`src/rtl/reg_seq_ctrl.sv`:
```
// Instruction sequencer for a 4x8 register file and an external ALU.
// Each instruction moves through IDLE -> (RD -> EX) -> (WB) -> IDLE.
module reg_seq_ctrl #(
  parameter int DW = 8,
  parameter int AW = 2,
  parameter int CW = 8
) (
  input  logic          clk,
  input  logic          rst_n,
  input  logic [15:0]   INSTR,
  input  logic          INSTR_VALID,
  output logic          INSTR_READY,
  output logic [AW-1:0] DIR_A,
  output logic [AW-1:0] DIR_B,
  output logic [AW-1:0] DIR_WR,
  output logic [DW-1:0] DI,
  output logic          EN,
  input  logic [DW-1:0] DOA,
  input  logic [DW-1:0] DOB,
  output logic [2:0]    ALU_OP,
  input  logic [DW-1:0] ALU_RES,
  output logic [DW-1:0] DOUT,
  output logic          DOUT_VALID,
  output logic          ZF,
  output logic          ILLEGAL,
  output logic [CW-1:0] INSTR_CNT
);

  typedef enum logic [1:0] {IDLE, RD, EX, WB} state_t;

  state_t          state_reg, state_next;
  logic [3:0]      op_reg;
  logic [AW-1:0]   rd_reg;
  logic            accept;
  logic            retire;

  logic [3:0]      in_op;
  logic            in_nop, in_ldi, in_mov, in_out, in_alu, in_ill;
  logic            ex_mov, ex_out, ex_alu;

  assign in_op  = INSTR[15:12];
  assign in_nop = (in_op == 4'd0);
  assign in_ldi = (in_op == 4'd1);
  assign in_mov = (in_op == 4'd2);
  assign in_out = (in_op == 4'd3);
  assign in_alu = (in_op[3:2] == 2'b01) || (in_op[3:2] == 2'b10);
  assign in_ill = (in_op[3:2] == 2'b11);

  assign ex_mov = (op_reg == 4'd2);
  assign ex_out = (op_reg == 4'd3);
  assign ex_alu = (op_reg[3:2] == 2'b01) || (op_reg[3:2] == 2'b10);

  assign accept = INSTR_VALID && (state_reg == IDLE);

  // State register
  always_ff @(posedge clk or negedge rst_n) begin
    if (!rst_n) begin
      state_reg <= IDLE;
    end else begin
      state_reg <= state_next;
    end
  end

  // Next-state logic
  always_comb begin
    state_next = state_reg;
    case (state_reg)
      IDLE: begin
        if (accept) begin
          if (in_ldi) begin
            state_next = WB;
          end else if (in_mov || in_out || in_alu) begin
            state_next = RD;
          end
        end
      end
      RD:      state_next = EX;
      EX:      state_next = ex_out ? IDLE : WB;
      WB:      state_next = IDLE;
      default: state_next = IDLE;
    endcase
  end

  // Output logic; opcode 4..11 maps to op-4, which mod 8 is just bit 2 flipped
  always_comb begin
    INSTR_READY = (state_reg == IDLE);
    EN          = (state_reg == WB);
    ALU_OP      = 3'd0;
    if (state_reg == EX && ex_alu) begin
      ALU_OP = op_reg[2:0] ^ 3'b100;
    end
  end

  assign retire = (accept && (in_nop || in_ill)) ||
                  (state_reg == EX && ex_out) ||
                  (state_reg == WB);

  always_ff @(posedge clk or negedge rst_n) begin
    if (!rst_n) begin
      op_reg     <= 4'd0;
      rd_reg     <= '0;
      DIR_A      <= '0;
      DIR_B      <= '0;
      DIR_WR     <= '0;
      DI         <= '0;
      DOUT       <= '0;
      DOUT_VALID <= 1'b0;
      ZF         <= 1'b0;
      ILLEGAL    <= 1'b0;
      INSTR_CNT  <= '0;
    end else begin
      DOUT_VALID <= 1'b0;
      if (accept) begin
        op_reg <= in_op;
        rd_reg <= INSTR[10 +: AW];
        if (in_mov || in_out || in_alu) begin
          DIR_A <= INSTR[8 +: AW];
          DIR_B <= INSTR[6 +: AW];
        end
        if (in_ldi) begin
          DIR_WR <= INSTR[10 +: AW];
          DI     <= DW'(INSTR[7:0]);
        end
        if (in_ill) begin
          ILLEGAL <= 1'b1;
        end
      end
      if (state_reg == EX) begin
        if (ex_out) begin
          DOUT       <= DOA;
          DOUT_VALID <= 1'b1;
        end else if (ex_mov) begin
          DIR_WR <= rd_reg;
          DI     <= DOA;
        end else if (ex_alu) begin
          DIR_WR <= rd_reg;
          DI     <= ALU_RES;
        end
      end
      if (state_reg == WB) begin
        ZF <= (DI == '0);
      end
      if (retire) begin
        INSTR_CNT <= INSTR_CNT + 1'b1;
      end
    end
  end

endmodule

```
`config.mk`:
```
export PLATFORM = asap7
export DESIGN_NAME = reg_seq_ctrl
export DESIGN_NICKNAME = d
export VERILOG_FILES = /design/src/rtl/reg_seq_ctrl.sv
export SDC_FILE = /design/constraint.sdc
export NUM_CORES = 1
export LEC_CHECK = 0
export BUFFER_PORTS_ARGS = -buffer_cell BUFx3_ASAP7_75t_R
export CORE_MARGIN = 1
export CORE_UTILIZATION = 40
export CORNER = BC
export CTS_BUF_LIST = BUFx8_ASAP7_75t_R
export CTS_CLUSTER_DIAMETER = 30
export DETAILED_ROUTE_END_ITERATION = 8
export HOLD_SLACK_MARGIN = 15.0
export PLACE_DENSITY = 0.66
export SYNTH_ARGS = -nofsm -noshare
export SYNTH_HDL_FRONTEND = slang
export SYNTH_SLANG_ARGS = --single-unit
```
`constraint.sdc`:
```
# times in ps, capacitances in fF
create_clock -name clk -period 480 [get_ports clk]
set_input_delay 96 -clock clk [delete_from_list [all_inputs] [get_ports clk]]
set_output_delay 96 -clock clk [all_outputs]
set_load 1 [all_outputs]
```
==> impl_metrics.env, run 1 <==
export IMPL_slew_limit_headroom_pct=66.3
export IMPL_timing_hold_worst_path_depth=1
export IMPL_clock_latency_ps=37
export IMPL_finalWeightedCongestion=0.549
export IMPL_synth_warnings=1
export IMPL_worst_slew_pin_slew_ps=108
export IMPL_boundaryPins=81
export IMPL_dp_hpwl_um=487
export IMPL_post_place_ws_ps=230
export IMPL_design_core_area_um2=76.0
export IMPL_layout_commonest_cell="BUFx3_ASAP7_75t_R"
export IMPL_syn_avg_cell_area_um2=0.139
export IMPL_pin_count_of_the_biggest_net_entering_global_routing=42
export IMPL_postRouteWirelength_um=628
export IMPL_timing_setup_tns_ps=0
export IMPL_max_cap_violations=0
export IMPL_clock_tree_skew_after_final_layout_ps=2.09
export IMPL_most_common_layout_cells="BUFx3_ASAP7_75t_R, INVx1_ASAP7_75t_R, DFFASRHQNx1_ASAP7_75t_R, TIEHIx1_ASAP7_75t_R, AO21x1_ASAP7_75t_R"
export IMPL_grt_pass1_wl_um=1010
export IMPL_synth_seq_cells=41
export IMPL_worstPathCellList="INVx1 > AND2x2 > AND3x1 > BUFx3"
export IMPL_mapped_cell_area_um2=31.3
export IMPL_path_clk_slew_ps=13
export IMPL_final_max_slew_viol_count=0
export IMPL_power_per_cell_area_mw_per_mm2=17500
export IMPL_path_category_of_the_worst_min_delay_check="reg -> reg"
export IMPL_die_width_um=10.8
export IMPL_cts_tree="done"
export IMPL_synth_seq_area_share_pct=49.6
export IMPL_relative_contribution_of_sequential_cells_to_total_power_pct=37.0
export IMPL_p_sw_share_pct=34.3
export IMPL_intPower_w=0.000479
export IMPL_drtAntennaViolNets=0
export IMPL_worst_ir_drop_vdd_mv=3.12
export IMPL_critical_path_buf_inv_count=2
export IMPL_min_delay_start="ILLEGAL$_DFFE_PN0P_"
export IMPL_status="completed"
export IMPL_cts_post_setup_buffers_inserted=0
export IMPL_tritoncts_num_buffers=5
export IMPL_data_arrival_time_of_the_critical_path_ps=167
export IMPL_yosys_most_used_dff="DFFASRHQNx1_ASAP7_75t_R"
export IMPL_synthCells=226
export IMPL_clock_root_cell="BUFx8_ASAP7_75t_R"
export IMPL_cp_capture_type="primary output"
export IMPL_postCtsResizedCells=0
export IMPL_power_w=0.000728
export IMPL_drtPass1Iterations=3
export IMPL_ys_async_sr_fraction_pct=100
export IMPL_element_type_at_the_critical_path_start="flop"
export IMPL_cp_slowest_cell="DFFASRHQNx1_ASAP7_75t_R"
export IMPL_worst_r2r_end="INSTR_CNT[7]$_DFFE_PN0P_"
export IMPL_critical_path_reg2reg_startpoint="state_reg[1]$_DFFE_PN0P_"
export IMPL_initialDrtViolationCount=81
export IMPL_min_to="ILLEGAL$_DFFE_PN0P_"
export IMPL_reg_largest_list="DI x8, DOUT x8, INSTR_CNT x8"
export IMPL_reg2reg_setup_slack_ps=279
export IMPL_post_route_drc_count=0
export IMPL_initial_util_pct=41.2
export IMPL_fp_dieArea_um2=118
export IMPL_groute_usage_overall_pct=6.63
export IMPL_design_final_nets=382
export IMPL_vias=2302
export IMPL_timing_fmax_ghz=3.81
export IMPL_antenna_cells=0
export IMPL_route_detailed_wl_per_inst_um=1.55
export IMPL_setup_violations_final=0
export IMPL_cpLargestDelayFamily="flip-flops"
export IMPL_layout_setup_ws_ps=217
export IMPL_grt_ovfl_total=0
export IMPL_clock_sinks=41
export IMPL_die_h_um=10.8
export IMPL_row_count=32
export IMPL_cp_data_required_time_ps=384
export IMPL_worst_path_max_fanout=6
export IMPL_power_switching_w=0.000249
export IMPL_route_detailed_vias_per_inst=5.70
export IMPL_power_clock_fraction_pct=12.9
export IMPL_timing_final_crit_share_pct=54.7
export IMPL_layout_core_utilization_pct=54.7
export IMPL_grt_pass1_vias=2201
export IMPL_cts_hold_buffers=0
export IMPL_grt_setup_unrepaired="false"
export IMPL_h_tree_depth=2
export IMPL_share_comb_of_total_power_pct=50.1
export IMPL_fin_crit_ps=263
export IMPL_cts_path_max_buffers=2
export IMPL_area_growth_pct=32.9
export IMPL_layout_drive_gt1_share_pct=36.2
export IMPL_cp_slowest_stage_delay_ps=58
export IMPL_place_port_buffers=72
export IMPL_yosysUniqueCellTypes=28
export IMPL_power_leakage_nw=21.3
export IMPL_finalHoldViolations=0
export IMPL_setup_worst_path_class="reg -> out"
export IMPL_r2r_worst_path_cells=6
per-layer routing:
layer | GRT usage (%) | vias up | wire, µm
M1 | - | 901 | -
M6 | 0 | 0 | 0
M7 | 0 | - | 0
M5 | 3.75 | 0 | 43
M4 | 2.17 | 41 | 58
M3 | 11.9 | 122 | 272
M2 | 15.0 | 1238 | 253
worst max path at each step:
stage | from | depth (start not counted) | endpoint
after global placement | INSTR[15] | 7 | INSTR_CNT[5]$_DFFE_PN0P_
after detailed placement | INSTR[15] | 7 | INSTR_CNT[5]$_DFFE_PN0P_
after global routing | state_reg[1]$_DFFE_PN0P_ | 4 | ALU_OP[1]
after CTS | state_reg[1]$_DFFE_PN0P_ | 4 | ALU_OP[0]
final | state_reg[1]$_DFFE_PN0P_ | 4 | ALU_OP[1]
after floorplan | INSTR[13] | 6 | INSTR_CNT[5]$_DFFE_PN0P_
final cells by class:
class / instances / area (µm²)
tie: 41 / 1.79
multi-input combinational: 132 / 13.1
tap: 64 / 1.87
timing repair buffer: 72 / 6.30
clock buffer: 5 / 0.875
inverter: 46 / 2.01
fill: 450 / 34.4
sequential: 41 / 15.5
clock inverter: 3 / 0.160
metrics by stage:
stage | instances | cell area [µm²] | hold WS [ps]
final | 404 | 41.6 | 37.3
after detailed placement | 396 | 40.6 | 37.5
after global placement | 396 | 40.6 | 37.2
after floorplan | 266 | 33.1 | 35.9
after CTS | 404 | 41.6 | 37.8
after global routing | 404 | 41.6 | 38.9
logic make-up after synthesis:
group | after synthesis | share of synthesized area (%)
and+or+nand+nor | 71 | 20.9
AOI/OAI and AO/OA | 54 | 17.2
buffers and inverters | 52 | 8.47
DFF | 41 | 49.6
xor gates and xnor gates | 7 | 3.68
other | 1 | 0.140
power by group through the flow:
stage               Sequential, W  Combinational [W]   Clock, W
finish                   0.000270           0.000365  0.0000941
detailed placement       0.000272           0.000367          0
global route             0.000274           0.000383  0.0000979
floorplan                0.000263           0.000265          0
global placement         0.000271           0.000364          0
CTS                      0.000270           0.000368  0.0000944
synth_stat cells (all sizes together) (5+ instances only):
master	n	area, µm²
INV	46	2.01
DFFASRHQN	41	15.5
AO21	29	2.55
NAND2	19	1.72
NOR2	18	1.57
OA211	15	1.75
AND3	11	1.08
AND2	10	0.933
BUF	6	0.642
OR3	6	0.554
XNOR2	6	0.991
OA21	5	0.510
OAI21	5	0.583
Power figures use the tool's default switching activity.
==> run 2, diff against run 1 <==
--- a/config.mk
+++ b/config.mk
@@ -13,7 +13,7 @@
 export CTS_CLUSTER_DIAMETER = 30
 export DETAILED_ROUTE_END_ITERATION = 8
 export HOLD_SLACK_MARGIN = 15.0
-export PLACE_DENSITY = 0.66
+export PLACE_DENSITY = 0.69
 export SYNTH_ARGS = -nofsm -noshare
 export SYNTH_HDL_FRONTEND = slang
 export SYNTH_SLANG_ARGS = --single-unit
==> constraint.sdc (replaced) <==
# times in ps, capacitances in fF
create_clock -name clk -period 240 [get_ports clk]
set_input_delay 48 -clock clk [delete_from_list [all_inputs] [get_ports clk]]
set_output_delay 48 -clock clk [all_outputs]
set_load 1 [all_outputs]
==> impl_metrics.env, run 2 (synthesized netlist as in run 1, its figures left out) <==
export IMPL_worst_ir_drop_vdd_mv=8.37
export IMPL_r2r_worst_path_cells=6
export IMPL_relative_contribution_of_sequential_cells_to_total_power_pct=36.1
export IMPL_post_route_drc_count=0
export IMPL_grt_pass1_vias=2213
export IMPL_wl_m4_um=44
export IMPL_cp_slowest_stage_delay_ps=59
export IMPL_most_common_layout_cells="BUFx3_ASAP7_75t_R, INVx1_ASAP7_75t_R, DFFASRHQNx1_ASAP7_75t_R, TIEHIx1_ASAP7_75t_R, AO21x1_ASAP7_75t_R"
export IMPL_setup_violations_final=0
export IMPL_p_sw_share_pct=33.7
export IMPL_h_tree_depth=2
export IMPL_dr_wl_m3_um=273
export IMPL_clock_root_cell="BUFx8_ASAP7_75t_R"
export IMPL_critical_path_buf_inv_count=2
export IMPL_power_clock_fraction_pct=13.8
export IMPL_timing_setup_tns_ps=0
export IMPL_drtPass1Iterations=4
export IMPL_route_detailed_wl_per_inst_um=1.49
export IMPL_initial_util_pct=41.2
export IMPL_post_place_ws_ps=38.8
export IMPL_clock_sinks=41
export IMPL_grt_setup_unrepaired="false"
export IMPL_cts_path_max_buffers=2
export IMPL_timing_fmax_ghz=4.60
export IMPL_timing_critical_path_depth=4
export IMPL_die_width_um=10.8
export IMPL_finalHoldViolations=0
export IMPL_antenna_cells=0
export IMPL_cp_capture_type="primary output"
export IMPL_grt_pass1_wl_um=994
export IMPL_setup_worst_path_class="reg -> out"
export IMPL_drtAntennaViolNets=0
export IMPL_cp_data_required_time_ps=192
export IMPL_design_core_area_um2=76.0
export IMPL_die_h_um=10.8
export IMPL_area_growth_pct=33.9
export IMPL_cp_slowest_cell="DFFASRHQNx1_ASAP7_75t_R"
export IMPL_vias=2247
export IMPL_worstPathCellList="INVx1 > AND2x2 > AND3x1 > BUFx3"
export IMPL_final_max_slew_viol_count=0
export IMPL_power_leakage_nw=21.6
export IMPL_postRouteWirelength_um=605
export IMPL_path_category_of_the_worst_min_delay_check="in -> async"
export IMPL_layout_drive_gt1_share_pct=36.5
export IMPL_element_type_at_the_critical_path_start="flop"
export IMPL_share_comb_of_total_power_pct=50.1
export IMPL_cts_post_setup_buffers_inserted=0
export IMPL_layout_setup_ws_ps=22.4
export IMPL_worst_slew_pin_slew_ps=97.0
export IMPL_layout_commonest_cell="BUFx3_ASAP7_75t_R"
export IMPL_power_switching_w=0.000498
export IMPL_clock_tree_skew_after_final_layout_ps=1.48
export IMPL_design_final_nets=384
export IMPL_timing_final_crit_share_pct=90.7
export IMPL_worst_path_max_fanout=6
export IMPL_intPower_w=0.000980
export IMPL_groute_usage_overall_pct=6.49
export IMPL_fin_crit_ps=218
export IMPL_cts_hold_buffers=0
export IMPL_dp_hpwl_um=486
export IMPL_max_cap_violations=0
export IMPL_pin_count_of_the_biggest_net_entering_global_routing=42
export IMPL_path_clk_slew_ps=12
export IMPL_row_count=32
export IMPL_cts_tree="done"
export IMPL_m2_length_um=236
export IMPL_status="completed"
export IMPL_grt_ovfl_total=0
export IMPL_finalWeightedCongestion=0.529
export IMPL_tritoncts_num_buffers=5
export IMPL_boundaryPins=81
export IMPL_slew_limit_headroom_pct=69.7
export IMPL_route_detailed_vias_per_inst=5.53
export IMPL_data_arrival_time_of_the_critical_path_ps=170
export IMPL_clock_latency_ps=36
export IMPL_fp_dieArea_um2=118
export IMPL_postCtsResizedCells=0
export IMPL_power_per_cell_area_mw_per_mm2=35300
export IMPL_initialDrtViolationCount=52
export IMPL_place_port_buffers=72
export IMPL_reg_largest_list="DI x8, DOUT x8, INSTR_CNT x8"
export IMPL_cpLargestDelayFamily="flip-flops"
-- run 2: worst paths after layout --
check,slack [ps],end,startpoint
min in group clk,24,DOUT[3]$_DFFE_PN0P_,DOA[3]
max,22,ALU_OP[0],state_reg[1]$_DFFE_PN0P_
min,21,DI[5]$_DFF_PN0_,rst_n
min reg2reg,37,ILLEGAL$_DFFE_PN0P_,ILLEGAL$_DFFE_PN0P_
max reg2reg,38,INSTR_CNT[7]$_DFFE_PN0P_,state_reg[1]$_DFFE_PN0P_
max in group asynchronous,195,INSTR_CNT[1]$_DFFE_PN0P_,rst_n
-- run 2: metrics by stage --
stage	cell area [µm²]	instances	hold slack, ps	total power (W)	util, %
after floorplan	33.1	266	31.1	0.00106	-
after global placement	40.8	398	37.2	0.00128	53.6
after detailed placement	40.8	398	37.1	0.00129	53.6
after CTS	41.9	406	23.4	0.00149	55.1
after global routing	41.9	406	21.6	0.00153	55.1
final	41.9	406	20.7	0.00148	55.1
-- run 2: worst register-to-register path, stage delays in order, from the launching register on --
cell	delay, ps
DFFASRHQNx1_ASAP7_75t_R	59
AND2x4_ASAP7_75t_R	26
NAND2x1_ASAP7_75t_R	22
OR2x2_ASAP7_75t_R	25
AO21x2_ASAP7_75t_R	22
OR3x1_ASAP7_75t_R	19
XNOR2x1_ASAP7_75t_R	17
-- run 2: power groups by stage --
stage,Clock [W],Sequential [W],Combinational (W)
final,0.000204,0.000533,0.000741
after global routing,0.000214,0.000543,0.000778
after CTS,0.000206,0.000533,0.000748
after detailed placement,0,0.000538,0.000747
after global placement,0,0.000536,0.000740
after floorplan,0,0.000526,0.000529
-- run 2: cell type report --
cell class / count / area [µm²]
fillers: 440 / 34.1
inverters: 46 / 2.01
repair buffers: 74 / 6.47
flip-flops and latches: 41 / 15.5
well taps: 64 / 1.87
multi-input cells: 132 / 13.1
tie cells: 41 / 1.79
clock buffers: 6 / 1.05
clock inverters: 2 / 0.117
-- run 2: per-layer routing --
layer  up-vias  track usage (%)  part of all wire, %
M1         904                -                    -
M2        1183             13.7                   39
M3         110             12.1                   45
M4          50             2.14                  7.3
M5           0             4.20                  8.4
M6           0                0                    0
M7           -                0                    0
